File: src/rtl/ai_move_driver.sv
// Tic-tac-toe computer opponent: scans the board, picks a cell, drives a one-hot switch word and a confirm pulse.
// Optional macro AI_RANDOM_EN: LFSR-randomised choice for the non-tactical (centre/corner/side) moves.
module ai_move_driver #(
  parameter int unsigned THINK_CYCLES = 50_000_000,
  parameter int unsigned HOLD_CYCLES  = 4,
  parameter int unsigned ACK_TIMEOUT  = 1024,
  parameter bit          AI_TURN      = 1'b1
) (
  input  logic        clk,
  input  logic        reset_flag,
  input  logic        enable,
  input  logic [17:0] grid_state,
  input  logic        turn,
  input  logic [1:0]  game_result,
  output logic [8:0]  sw_out,
  output logic        btn_out,
  output logic        busy,
  output logic [3:0]  move_idx
);

  localparam int unsigned THINK_W = $clog2(THINK_CYCLES + 1);
  localparam int unsigned HOLD_W  = $clog2(HOLD_CYCLES);
  localparam int unsigned ACK_W   = $clog2(ACK_TIMEOUT);
  localparam int unsigned CNT_W0  = (THINK_W > ACK_W) ? THINK_W : ACK_W;
  localparam int unsigned CNT_W1  = (CNT_W0 > HOLD_W) ? CNT_W0 : HOLD_W;
  localparam int unsigned CNT_W   = (CNT_W1 > 0) ? CNT_W1 : 1;

  localparam logic [1:0] OWN = AI_TURN ? 2'b10 : 2'b01;
  localparam logic [1:0] OPP = AI_TURN ? 2'b01 : 2'b10;

  typedef enum logic [2:0] {
    S_IDLE, S_THINK, S_SCAN, S_DRIVE, S_PRESS, S_WAIT
  } state_e;

  state_e           state_q, state_d;
  logic [CNT_W-1:0] cnt_q, cnt_d;
  logic [3:0]       scan_q, scan_d;
  logic [3:0]       best_rank_q, best_rank_d;
  logic [3:0]       best_cell_q, best_cell_d;
  logic [8:0]       sw_q, sw_d;
  logic             btn_q, btn_d;
  logic             busy_q, busy_d;
  logic [3:0]       move_q, move_d;

  logic       trig_c;
  logic       cand_empty_c;
  logic       win_c, block_c;
  logic [3:0] pos_rank_c, rank_c, pick_c;
  logic       take_c;

  function automatic logic [1:0] cell_at(input logic [17:0] g, input logic [3:0] i);
    return g[{i, 1'b0} +: 2];
  endfunction

  // Zero-based cell triples of the eight winning lines.
  function automatic logic [11:0] line_cells(input logic [2:0] l);
    case (l)
      3'd0:    return {4'd0, 4'd1, 4'd2};
      3'd1:    return {4'd3, 4'd4, 4'd5};
      3'd2:    return {4'd6, 4'd7, 4'd8};
      3'd3:    return {4'd0, 4'd3, 4'd6};
      3'd4:    return {4'd1, 4'd4, 4'd7};
      3'd5:    return {4'd2, 4'd5, 4'd8};
      3'd6:    return {4'd0, 4'd4, 4'd8};
      default: return {4'd2, 4'd4, 4'd6};
    endcase
  endfunction

  assign trig_c = enable && (turn == AI_TURN) && (game_result == 2'b00);

`ifdef AI_RANDOM_EN
  logic [8:0] lfsr_q;
  logic [3:0] start_q, start_d;

  always_ff @(posedge clk or posedge reset_flag) begin
    if (reset_flag) begin
      lfsr_q  <= 9'h1A5;
      start_q <= '0;
    end else begin
      lfsr_q  <= {lfsr_q[7:0], lfsr_q[8] ^ lfsr_q[4]};
      start_q <= start_d;
    end
  end

  assign start_d = (state_q == S_THINK && state_d == S_SCAN) ? 4'(lfsr_q % 9'd9) : start_q;

  // Distance from the random start cell, wrapping 9 -> 1.
  always_comb begin
    pos_rank_c = 4'd3;
    if (scan_q >= start_q) pos_rank_c = 4'd3 + (scan_q - start_q);
    else                   pos_rank_c = 4'd3 + 4'(5'(scan_q) + 5'd9 - 5'(start_q));
  end
`else
  always_comb begin
    pos_rank_c = 4'd5;
    if (scan_q == 4'd4)                                   pos_rank_c = 4'd3;
    else if (scan_q inside {4'd0, 4'd2, 4'd6, 4'd8})     pos_rank_c = 4'd4;
  end
`endif

  // Evaluate the candidate cell against every line passing through it.
  always_comb begin
    cand_empty_c = (cell_at(grid_state, scan_q) == 2'b00) || (cell_at(grid_state, scan_q) == 2'b11);
    win_c   = 1'b0;
    block_c = 1'b0;
    for (int l = 0; l < 8; l++) begin
      logic [11:0] ln;
      logic [3:0]  o1, o2;
      logic        on_line;
      ln      = line_cells(3'(l));
      o1      = '0;
      o2      = '0;
      on_line = 1'b1;
      if (scan_q == ln[11:8])     begin o1 = ln[7:4];  o2 = ln[3:0]; end
      else if (scan_q == ln[7:4]) begin o1 = ln[11:8]; o2 = ln[3:0]; end
      else if (scan_q == ln[3:0]) begin o1 = ln[11:8]; o2 = ln[7:4]; end
      else                        on_line = 1'b0;
      if (on_line && cell_at(grid_state, o1) == OWN && cell_at(grid_state, o2) == OWN) win_c = 1'b1;
      if (on_line && cell_at(grid_state, o1) == OPP && cell_at(grid_state, o2) == OPP) block_c = 1'b1;
    end
    rank_c = win_c ? 4'd1 : (block_c ? 4'd2 : pos_rank_c);
    take_c = cand_empty_c && (rank_c < best_rank_q);
    pick_c = take_c ? (scan_q + 4'd1) : best_cell_q;
  end

  always_comb begin
    state_d     = state_q;
    cnt_d       = cnt_q;
    scan_d      = scan_q;
    best_rank_d = best_rank_q;
    best_cell_d = best_cell_q;
    sw_d        = sw_q;
    btn_d       = 1'b0;
    move_d      = move_q;
    case (state_q)
      S_IDLE: begin
        if (trig_c) begin
          state_d = S_THINK;
          cnt_d   = '0;
        end
      end
      S_THINK: begin
        if (!trig_c) begin
          state_d = S_IDLE;
          sw_d    = '0;
          move_d  = '0;
        end else if (cnt_q == CNT_W'(THINK_CYCLES)) begin
          state_d     = S_SCAN;
          scan_d      = '0;
          best_rank_d = 4'hF;
          best_cell_d = '0;
        end else begin
          cnt_d = cnt_q + CNT_W'(1);
        end
      end
      S_SCAN: begin
        if (!trig_c) begin
          state_d = S_IDLE;
          sw_d    = '0;
          move_d  = '0;
        end else begin
          if (take_c) begin
            best_rank_d = rank_c;
            best_cell_d = scan_q + 4'd1;
          end
          if (scan_q == 4'd8) begin
            move_d = pick_c;
            cnt_d  = '0;
            if (pick_c == 4'd0) begin
              state_d = S_IDLE;
            end else begin
              state_d = S_DRIVE;
              sw_d    = 9'(1) << (pick_c - 4'd1);
            end
          end else begin
            scan_d = scan_q + 4'd1;
          end
        end
      end
      S_DRIVE: begin
        if (!trig_c) begin
          state_d = S_IDLE;
          sw_d    = '0;
          move_d  = '0;
        end else if (cnt_q == CNT_W'(HOLD_CYCLES - 1)) begin
          state_d = S_PRESS;
          btn_d   = 1'b1;
        end else begin
          cnt_d = cnt_q + CNT_W'(1);
        end
      end
      S_PRESS: begin
        if (!trig_c) begin
          state_d = S_IDLE;
          sw_d    = '0;
          move_d  = '0;
        end else begin
          state_d = S_WAIT;
          sw_d    = '0;
          cnt_d   = '0;
        end
      end
      S_WAIT: begin
        if (turn != AI_TURN || game_result != 2'b00) begin
          state_d = S_IDLE;
        end else if (cnt_q == CNT_W'(ACK_TIMEOUT - 1)) begin
          state_d = S_IDLE;
        end else begin
          cnt_d = cnt_q + CNT_W'(1);
        end
      end
      default: begin
        state_d = S_IDLE;
        sw_d    = '0;
        move_d  = '0;
      end
    endcase
    busy_d = (state_d != S_IDLE);
  end

  always_ff @(posedge clk or posedge reset_flag) begin
    if (reset_flag) begin
      state_q     <= S_IDLE;
      cnt_q       <= '0;
      scan_q      <= '0;
      best_rank_q <= 4'hF;
      best_cell_q <= '0;
      sw_q        <= '0;
      btn_q       <= 1'b0;
      busy_q      <= 1'b0;
      move_q      <= '0;
    end else begin
      state_q     <= state_d;
      cnt_q       <= cnt_d;
      scan_q      <= scan_d;
      best_rank_q <= best_rank_d;
      best_cell_q <= best_cell_d;
      sw_q        <= sw_d;
      btn_q       <= btn_d;
      busy_q      <= busy_d;
      move_q      <= move_d;
    end
  end

  assign sw_out   = sw_q;
  assign btn_out  = btn_q;
  assign busy     = busy_q;
  assign move_idx = move_q;

endmodule

File: config.mk
export PLATFORM = ihp-sg13g2
export DESIGN_NAME = ai_move_driver
export DESIGN_NICKNAME = d
export VERILOG_FILES = /design/src/rtl/ai_move_driver.sv
export SDC_FILE = /design/constraint.sdc
export NUM_CORES = 1
export LEC_CHECK = 0
export BUFFER_PORTS_ARGS = -buffer_cell sg13g2_buf_2
export CAP_MARGIN = 20
export CORE_UTILIZATION = 56
export CTS_CLUSTER_SIZE = 7
export DETAILED_ROUTE_END_ITERATION = 6
export GPL_TIMING_DRIVEN = 0
export PLACE_DENSITY = 0.9
export REMOVE_ABC_BUFFERS = 1
export SLEW_MARGIN = 20
export SYNTH_ARGS = -nofsm -noshare
export SYNTH_HDL_FRONTEND = slang
export SYNTH_SLANG_ARGS = --single-unit
File: constraint.sdc
create_clock -name clk -period 1.9 [get_ports clk]
set_input_delay 0.19 -clock clk [delete_from_list [all_inputs] [get_ports clk]]
set_output_delay 0.19 -clock clk [all_outputs]
set_load 0.05 [all_outputs]
==> results of run 1 <==
cells in the mapped netlist, types with 20 or more instances:
| master | instances |
|---|---|
| sg13g2_a21oi_1 | 28 |
| sg13g2_a22oi_1 | 24 |
| sg13g2_and2_1 | 20 |
| sg13g2_buf_1 | 25 |
| sg13g2_dfrbpq_1 | 56 |
| sg13g2_inv_1 | 29 |
| sg13g2_mux2_1 | 25 |
| sg13g2_nand2_1 | 45 |
| sg13g2_nand2b_1 | 21 |
| sg13g2_nand3_1 | 36 |
| sg13g2_nor2_1 | 65 |
| sg13g2_nor3_1 | 24 |
| sg13g2_o21ai_1 | 55 |
cells by family (layout without fill, tap and decap cells):
family / Yosys count / in the layout / share of synthesized area [%]
and+or+nand+nor: 301 / 301 / 31.66
xor gates and xnor gates: 26 / 26 / 4.347
AOI/OAI and AO/OA: 135 / 135 / 16.00
buffers and inverters: 85 / 208 / 9.405
muxes: 29 / 29 / 6.981
DFF: 56 / 56 / 31.60
cells in the final DEF, fill, tap and decap left out, types with 13 or more instances in the layout:
cell type,instances
sg13g2_a21o_1,17
sg13g2_a21oi_1,27
sg13g2_a22oi_1,24
sg13g2_and2_1,18
sg13g2_buf_1,75
sg13g2_buf_2,60
sg13g2_buf_4,24
sg13g2_buf_8,17
sg13g2_dfrbpq_1,48
sg13g2_inv_1,29
sg13g2_mux2_1,25
sg13g2_nand2_1,41
sg13g2_nand2b_1,21
sg13g2_nand3_1,36
sg13g2_nand4_1,15
sg13g2_nor2_1,62
sg13g2_nor2b_1,13
sg13g2_nor3_1,21
sg13g2_o21ai_1,55
sg13g2_xnor2_1,13
sg13g2_xor2_1,13
registers in the layout, indices dropped and copies added, names as in the netlist, 3 cells and up:
register	flops
best_rank_q	4
state_q	3
scan_q	4
best_cell_q	4
cnt_q	26
move_idx	4
sw_out	9
worst max-delay path by stage:
stage                     depth (start not counted)  slack (ns)              to  startpoint
final                                            19       -0.59       sw_out[3]   scan_q[1]
after global placement                           11       -1.31       sw_out[7]   scan_q[1]
after floorplan                                  11       -0.70  best_cell_q[0]   scan_q[2]
after global routing                             17       -0.69       sw_out[1]   scan_q[0]
after CTS                                        18       -0.36       sw_out[0]   scan_q[2]
after detailed placement                         17       -1.28       sw_out[8]   scan_q[2]
worst max-delay path: stages, from the launching register on:
cell and delay, ns:
sg13g2_dfrbpq_2 0.22, sg13g2_buf_8 0.09, sg13g2_buf_4 0.10, sg13g2_buf_8 0.09
sg13g2_nor2b_2 0.17, sg13g2_a22oi_1 0.14, sg13g2_mux2_1 0.17, sg13g2_a22oi_1 0.09
sg13g2_a221oi_1 0.15, sg13g2_buf_1 0.13, sg13g2_nand4_1 0.09, sg13g2_buf_2 0.11
sg13g2_nor3_2 0.11, sg13g2_a21oi_2 0.13, sg13g2_buf_8 0.11, sg13g2_buf_8 0.07
sg13g2_buf_2 0.10, sg13g2_mux2_1 0.15, sg13g2_nand2_1 0.06, sg13g2_a21oi_1 0.07
power groups by stage:
stage          combinational, mW  sequential (mW)  clock, mW
2_1_floorplan              0.147             1.63          0
3_3_place_gp               0.213             1.63          0
3_5_place_dp               0.247             1.62          0
4_1_cts                    0.298             1.60      0.418
5_1_grt                    0.355             1.59      0.456
6_report                   0.335             1.60      0.412
cell type report:
cell class,count,share of cell area [%]
inverter,31,1.714
sequential,56,27.43
timing repair buffer,168,17.43
multi-input combinational,491,52.13
clock buffer,9,1.299
timing repair:
action | in CTS | in global routing
cloned | 0 | 0
gates resized for setup | 83 | 28
endpoints found under the setup margin | 50 | 50
setup buffers | 58 | 27
pin swaps | 41 | 28
per-layer routing:
layer / GRT usage [%] / up-vias / wire, um
Metal1: - / 2510 / -
Metal2: 28.34 / 2555 / 10010
Metal3: 15.10 / 569 / 8567
Metal4: 1.611 / 45 / 3220
Metal5: 0 / - / 183
stage by stage:
stage               cells  utilization [%]  setup TNS, ns  hold slack (ns)
floorplan             578                -         -18.00           0.2657
global placement      616            55.96         -48.18           0.2742
detailed placement    677            58.91         -30.97           0.2824
CTS                   736            65.24         -7.248           0.3018
global route          755            67.13         -15.74           0.3235
finish                755            67.13         -12.75           0.3050
==> summary.md, run 1 <==
| Metric | Value |
|---|---|
| Run status | `finished with violations` |
| Failing checks | `negative setup slack` |
| Cell depth of the worst min-delay path | `2` |
| Share of the clock period used by the worst path after layout | `131.1%` |
| Max-cap viol count | `0` |
| Detailed Routing Iterations Pass 1 | `4` |
| Worst-path maximum fanout | `8` |
| Endpoint of the worst register-to-register path | `sw_out[3]` |
| Multi-input gate area in the final layout | `0.005242 mm^2` |
| Area after detailed placement | `0.008825 mm^2` |
| Die span in x | `159.5 um` |
| Deepest level of the CTS H-tree | `3` |
| Clk pwr share | `17.6%` |
| Normalized max-slew margin | `83.93%` |
| Worst min-delay path endpoint | `best_rank_q[2]` |
| Flip-flop cell with the highest count after synthesis | `sg13g2_dfrbpq_1` |
| Worst Setup End Kind | `flip-flop` |
| CTS Root Buffer Type | `sg13g2_buf_4` |
| Cell Area, Synth | `0.008682 mm^2` |
| YS warnings | `1` |
| Yosys top cell by area | `sg13g2_dfrbpq_1` |
| Total wirelength of the detailed-routed design | `21.98 mm` |
| # fillers | `677` |
| Register area | `0.002758 mm^2` |
| Power share of the combinational group | `14.3%` |
| Arrival time of data at the critical path endpoint | `2.60 ns` |
| Critical register-to-register path startpoint | `scan_q[1]` |
| Number of antenna diodes | `0` |
| Path depth of the worst reg2reg path | `19` |
| Synth-to-layout area growth | `15.82%` |
| Worst min-delay path category | `reg -> reg` |
| Distinct cells, synth | `38` |
| Static leakage | `385.3 nW` |
| Number of remaining DRC errors | `0` |
| Launch instance of the worst min-delay path | `best_rank_q[2]` |
| Critical setup path kind | `reg -> reg` |
| Well tap count | `0` |
| Worst-case clock skew | `0.01153 ns` |
| Gate count of the mapped netlist | `632` |
| Required time at the worst-slack endpoint | `2.01 ns` |
| Count of endpoints failing hold in the final timing report | `0` |
| Pins over their fanout limit | `0` |
| Net switching power of the design | `426.5 uW` |
| Drt wl/cell | `29.12 um` |
| Number of top-level pins | `39` |
| PwrDens | `233.2 mW/mm^2` |
| Initial drt markers | `755` |
| Routability congestion estimate from global placement | `0.5254` |
| Antenna violations before repair | `0` |
| Worst-margin pin slew | `0.4029 ns` |
| Avg Synthesized Cell Area | `13.74 um^2` |
| TritonCTS Buffers | `9` |
| Clock sink count | `56` |
| Count of nets after finishing | `781` |
| Sequential group share of total power | `68.1%` |
| Sw Ratio | `18.19%` |
| Area share of the largest cell type after synthesis | `31.60%` |
| Global Route Usage Sum | `10.81%` |
| Die span in y | `159.5 um` |
| Number of vias per cell | `7.522` |
| Estimated wirelength of the detail-placed design | `14.58 mm` |
| RSZ-0062 raised after global routing | `true` |
| Dominant cells by area after synthesis | `sg13g2_dfrbpq_1 32%, sg13g2_o21ai_1 5.7%, sg13g2_nor2_1 5.4%` |
| Number of buffers on the longest clock path | `2` |
| Vias in the first global route | `5091` |
| Final worst setup slack | `-0.5914 ns` |
| Largest net degree at the start of global routing | `9` |
| Post-synthesis sequential area ratio | `31.60%` |
| Antenna-violating nets left | `0` |
| Total non-filler cell area in the finished layout | `0.01006 mm^2` |
| Core Footprint | `0.01498 mm^2` |
| Final Total Pwr | `2.344 mW` |
| Final min period | `2.491 ns` |
| Setup violations, final | `24` |
| First-pass GRT wire length | `32.93 mm` |
| Max-slew violation count | `0` |
| Final global-route overflow total | `0` |
| Clock tree from TritonCTS | `done` |
| Vias after detailed routing | `5679` |
| Die outline area | `0.02544 mm^2` |
| Pre-CTS WS | `-1.276 ns` |
| Internal power component | `1.918 mW` |
| Worst Setup Start Kind | `flip-flop` |
| Initial core utilization | `57.96%` |
| Flip-flop and latch count after synthesis | `56` |
| Maximum vdd ir drop | `3457 uV` |
| Clock insertion delay at the later pin of the skew report | `0.23 ns` |
| Post-CTS clock slew at the launch and capture registers of the worst setup and hold paths | `0.05 ns` |
| Register-to-register path setup slack | `-0.59 ns` |
| Ratio of cells with drive above 1 in the final layout | `19.47%` |
| Total number of placement rows | `32` |
| Number of hold buffers added after CTS | `0` |
| Timing-limited maximum frequency | `0.4014 GHz` |
| Port-buffer cells | `38` |
(Power assumes the default switching activity.)
==> run 2, diff against run 1 <==
- CORE_UTILIZATION: 56 -> 60
- PLACE_DENSITY: 0.9 -> 0.91
- clock period: 1.9 -> 2.4 ns (I/O delays scaled with it)
==> summary.md, run 2 (same netlist as run 1, synthesis figures left out) <==
| Metric | Value |
|---|---|
| Area after detailed placement | `0.008825 mm^2` |
| Count of nets after finishing | `760` |
| Drt wl/cell | `29.38 um` |
| Largest Register | `cnt_q` |
| Number of buffers on the longest clock path | `2` |
| Most used cells in the layout excluding fill and tap cells | `67 x sg13g2_buf_1, 64 x sg13g2_nor2_1, 55 x sg13g2_o21ai_1, 53 x sg13g2_buf_2, 52 x sg13g2_dfrbpq_1` |
| RSZ-0062 raised after global routing | `true` |
| Pins over their fanout limit | `0` |
| Worst-case clock skew | `0.007654 ns` |
| Clock sink count | `56` |
| Number of hold buffers added after CTS | `0` |
| Worst Setup End Kind | `flip-flop` |
| Required time at the worst-slack endpoint | `2.52 ns` |
| Final min period | `2.489 ns` |
| Worst-path maximum fanout | `8` |
| Die span in x | `155.3 um` |
| Port-buffer cells | `38` |
| Worst Setup Start Kind | `flip-flop` |
| Detailed Routing Iterations Pass 1 | `5` |
| Total wirelength of the detailed-routed design | `21.57 mm` |
| Largest net degree at the start of global routing | `9` |
| Number of non-filler instances in the completed layout | `734` |
| Normalized max-slew margin | `83.47%` |
| Clock tree from TritonCTS | `done` |
| Total number of placement rows | `31` |
| PwrDens | `188.8 mW/mm^2` |
| Max stage delay on crit path | `0.23 ns` |
| Initial drt markers | `668` |
| Final core utilization | `69.56%` |
| CTS Root Buffer Type | `sg13g2_buf_4` |
| Setup total negative slack | `-0.7546 ns` |
| Failing checks | `negative setup slack` |
| Run status | `finished with violations` |
| Post-CTS clock slew at the launch and capture registers of the worst setup and hold paths | `0.05 ns` |
| Initial core utilization | `61.74%` |
| GR Metal3 Demand/Resource | `16.04%` |
| Share of the clock period used by the worst path after layout | `103.7%` |
| Crit path max-delay cell type | `sg13g2_dfrbpq_2` |
| Antenna violations before repair | `0` |
| Routing usage on Metal4 | `1.287%` |
| Final global-route overflow total | `0` |
| Die outline area | `0.02412 mm^2` |
| Routability congestion estimate from global placement | `0.4988` |
| Estimated wirelength of the detail-placed design | `14.72 mm` |
| Vias after detailed routing | `5631` |
| Most common cell after layout, fill and taps aside | `sg13g2_buf_1` |
| Number of vias per cell | `7.672` |
| Worst-margin pin slew | `0.4145 ns` |
| Critical setup path kind | `reg -> reg` |
| Vias in the first global route | `5031` |
| Static leakage | `340.8 nW` |
| Metal2 Usage GRT | `29.59%` |
| Deepest level of the CTS H-tree | `3` |
| Synth-to-layout area growth | `12.66%` |
| Total non-filler cell area in the finished layout | `0.009781 mm^2` |
| Grt peak-use layer | `Metal2` |
| Max reg flops | `26` |
| Maximum vdd ir drop | `3099 uV` |
| Max-slew violation count | `0` |
| Final worst setup slack | `-0.08943 ns` |
| Arrival time of data at the critical path endpoint | `2.61 ns` |
| Total placed cells including tap cells | `677` |
| Max-cap viol count | `0` |
| Antenna-violating nets left | `0` |
| Well tap count | `0` |
| TritonCTS Buffers | `9` |
| Core Footprint | `0.01406 mm^2` |
| Worst min-delay path category | `in -> async` |
| Number of top-level pins | `39` |
| Pre-CTS WS | `-0.8524 ns` |
| Ratio of cells with drive above 1 in the final layout | `16.21%` |
| Timing-limited maximum frequency | `0.4017 GHz` |
| Global Route Usage Sum | `11.33%` |
| Number of antenna diodes | `0` |
| Setup violations, final | `13` |
| Die span in y | `155.3 um` |
| Count of endpoints failing hold in the final timing report | `0` |
| Critical-path cell list | `buf_8, buf_16, nor2b_2, buf_8, mux2_1, a221oi_1, buf_1, and3_1, a22oi_1, nand4_1, buf_2, a22oi_1, a21oi_2, buf_1, buf_4, mux2_1, and2_1, a21o_1` |
| First-pass GRT wire length | `32.29 mm` |
| Number of remaining DRC errors | `0` |
| Clock insertion delay at the later pin of the skew report | `0.23 ns` |
[run 2: cell types whose count changed in the layout (fill, tap and decap cells not counted), sizes merged]
cell	change
buf	-21
[run 2: layout make-up]
class | instances | area (um^2)
multi-input cells | 491 | 5169
fillers | 616 | 4280
flip-flops and latches | 56 | 2751
repair buffers | 147 | 1557
inverters | 31 | 174.2
clock buffers | 9 | 130.6
[run 2: metal layers]
metal | vias to the layer above | wire length, um
Metal1 | 2471 | -
Metal4 | 52 | 3096
Metal2 | 2528 | 9617
Metal3 | 580 | 8466
Metal5 | - | 385
[run 2: path summary, 6_finish.rpt]
kind / startpoint / endpoint / slack (ns) / cells past startpoint
worst max-delay path: scan_q[2] / sw_out[1] / -0.09 / 18
worst min-delay path: reset_flag / move_idx[3] / 0.29 / 2
worst max register to register: scan_q[2] / sw_out[1] / -0.09 / 18
worst min register to register: move_idx[0] / move_idx[0] / 0.29 / 2
max in group asynchronous: reset_flag / sw_out[4] / 1.23 / 5
min in group clk: move_idx[0] / move_idx[0] / 0.29 / 2
[run 2: worst max-delay path: cells and delay by family (launching register included)]
kind            cells  cell delay [ns]
compound gates      5             0.64
buf+inv             7             0.73
flops               1             0.23
mux                 2             0.33
simple gates        4             0.43
[run 2: report_power, final]
part / internal, mW / switching, mW
combinational: 0.112 / 0.141
sequential: 1.26 / 0.00417
clock: 0.138 / 0.191
[run 2: timing repair]
item                       CTS  global route
gates resized for setup     45            42
setup endpoints to repair   25            31
setup buffers               26            29
pin swaps                   14            37
[run 2: stage by stage]
step	power (mW)	hold slack, ns
after CTS	1.809	0.2893
after global placement	1.456	0.2751
after detailed placement	1.477	0.2798
final	1.847	0.2895
after floorplan	1.403	0.2657
after global routing	1.894	0.2730
==> run 3, diff against run 2 <==
- CAP_MARGIN: 20 -> default
- CORE_MARGIN: default -> 24
- clock period: 2.4 -> 2.8 ns (I/O delays scaled with it)
==> summary.md, run 3 (same netlist as run 1, synthesis figures left out) <==
| Metric | Value |
|---|---|
| Arrival time of data at the critical path endpoint | `2.76 ns` |
| Final core utilization | `64.76%` |
| Timing-limited maximum frequency | `0.3779 GHz` |
| Normalized max-slew margin | `84.34%` |
| Number of vias per cell | `7.290` |
| Routed length on Metal2 | `8.640 mm` |
| Routability congestion estimate from global placement | `0.5090` |
| Max-slew violation count | `0` |
| Worst Setup Start Kind | `flip-flop` |
| Library cell appearing most often on the critical path | `sg13g2_buf_4` |
| Maximum vdd ir drop | `4073 uV` |
| Sum of Metal3 wire segment lengths after detailed routing | `8.271 mm` |
| Largest Register | `cnt_q` |
| Total non-filler cell area in the finished layout | `0.009106 mm^2` |
| CTS Root Buffer Type | `sg13g2_buf_4` |
| Estimated wirelength of the detail-placed design | `14.94 mm` |
| Number of antenna diodes | `0` |
| Clk pwr share | `18.0%` |
| Worst-case clock skew | `0.006647 ns` |
| Die outline area | `0.02832 mm^2` |
| Final min period | `2.646 ns` |
| Synth-to-layout area growth | `4.890%` |
| Final worst setup slack | `0.1537 ns` |
| Max-cap viol count | `0` |
| Antenna violations before repair | `0` |
| Clock insertion delay at the later pin of the skew report | `0.23 ns` |
| Vias after detailed routing | `5052` |
| Max stage delay on crit path | `0.22 ns` |
| Count of endpoints failing hold in the final timing report | `0` |
| Sw Ratio | `17.38%` |
| Most common cell after layout, fill and taps aside | `sg13g2_nor2_1` |
| Crit path max-delay cell type | `sg13g2_a221oi_1` |
| Number of remaining DRC errors | `0` |
| Number of top-level pins | `39` |
| Power share of the combinational group | `11.5%` |
| Setup violations, final | `0` |
| Net switching power of the design | `267.1 uW` |
| Critical-path cell list | `buf_4, buf_4, nor2b_2, buf_4, mux2_1, a221oi_1, nor3_1, a221oi_1, nand3_1, nor3_2, a21oi_2, buf_2, buf_2, nand3b_1, nand3_1, buf_4, a21o_1` |
| Core Footprint | `0.01406 mm^2` |
| Port-buffer cells | `38` |
| Worst Setup End Kind | `flip-flop` |
| Die span in x | `168.3 um` |
| Global Route Usage Sum | `8.942%` |
| Internal power component | `1.270 mW` |
| Number of buffers on the longest clock path | `2` |
| Register-to-register path setup slack | `0.15 ns` |
| Final global-route overflow total | `0` |
| Required time at the worst-slack endpoint | `2.91 ns` |
| Ratio of cells with drive above 1 in the final layout | `12.99%` |
| Worst-path maximum fanout | `8` |
| Most used cells in the layout excluding fill and tap cells | `65 x sg13g2_nor2_1, 55 x sg13g2_o21ai_1, 54 x sg13g2_dfrbpq_1, 51 x sg13g2_buf_2, 46 x sg13g2_buf_1` |
| Antenna-violating nets left | `0` |
| Deepest level of the CTS H-tree | `3` |
| Die span in y | `168.3 um` |
| Vias in the first global route | `4714` |
| Max reg flops | `26` |
| Initial drt markers | `612` |
| Initial core utilization | `61.74%` |
| Share of the clock period used by the worst path after layout | `94.51%` |
| RSZ-0062 raised after global routing | `false` |
| Critical setup path kind | `reg -> reg` |
| Top layer reached by signal wires | `Metal5` |
| Well tap count | `0` |
| Drt wl/cell | `27.34 um` |
| Worst-margin pin slew | `0.3927 ns` |
| Detailed Routing Iterations Pass 1 | `5` |
| Post-CTS clock slew at the launch and capture registers of the worst setup and hold paths | `0.05 ns` |
| Sequential group share of total power | `70.5%` |
| Pins over their fanout limit | `0` |
| Total number of placement rows | `31` |
| TritonCTS Buffers | `9` |
| Area after detailed placement | `0.008825 mm^2` |
| Count of nets after finishing | `719` |
| Run status | `finished, final reports clean` |
| Static leakage | `361.0 nW` |
| Worst min-delay path category | `reg -> reg` |
| Largest net degree at the start of global routing | `9` |
| Total wirelength of the detailed-routed design | `18.95 mm` |
| PwrDens | `168.8 mW/mm^2` |
| Clock sink count | `56` |
| Metal4 wire length | `1.983 mm` |
| Clock tree from TritonCTS | `done` |
| Pre-CTS WS | `-0.4482 ns` |
| First-pass GRT wire length | `30.39 mm` |
[run 3: changes by cell type in the layout (fill, tap and decap cells not counted), sizes merged]
cell	change
buf	-41
[run 3: what timing repair did]
action                                  4_1_cts  5_1_grt
pin swaps                                     4        4
endpoints found under the setup margin       21       20
gates resized for setup                      12       20
hold buffers                                  0        0
setup buffers                                 4        6
[run 3: worst paths after layout]
kind,startpoint,end,cells after the start
setup / recovery,scan_q[2],sw_out[0],17
hold / removal,best_rank_q[2],best_rank_q[2],2
setup reg to reg,scan_q[2],sw_out[0],17
hold reg to reg,best_rank_q[2],best_rank_q[2],2
max in group asynchronous,reset_flag,sw_out[2],5
min in group asynchronous,reset_flag,move_idx[3],2
[run 3: per-stage QoR]
step / TNS, ns / std cells / power [mW] / hold slack [ns]
after CTS: 0 / 690 / 1.536 / 0.2919
after global placement: -5.984 / 616 / 1.248 / 0.2756
after detailed placement: -5.316 / 677 / 1.267 / 0.2790
after floorplan: 0 / 578 / 1.203 / 0.2657
final: 0 / 693 / 1.537 / 0.2887
after global routing: 0 / 693 / 1.581 / 0.3208
[run 3: critical path, delay by kind of cell, from the launching register on]
kind	cells	cell delay, ns
compound gates	4	0.62
flops	1	0.21
buf+inv	6	0.79
mux	1	0.17
simple gates	6	0.74
[run 3: layer usage]
layer / global-route usage [%] / vias to the layer above
Metal1: - / 2387
Metal2: 22.61 / 2263
Metal4: 0.7590 / 12
Metal3: 13.50 / 390
Metal5: 0 / -
[run 3: power by group through the flow]
| stage | combinational [mW] | sequential (mW) | clock, mW |
|---|---|---|---|
| CTS | 0.172 | 1.08 | 0.283 |
| finish | 0.177 | 1.08 | 0.277 |
| detailed placement | 0.169 | 1.10 | 0 |
| global route | 0.192 | 1.08 | 0.308 |
| global placement | 0.144 | 1.10 | 0 |
| floorplan | 0.0998 | 1.10 | 0 |
[run 3: layout make-up]
cell class	count	area, um^2
clock buffers	9	130.6
fillers	697	4955
inverters	31	172.4
multi-input cells	491	5129
flip-flops and latches	56	2747
repair buffers	106	927.2
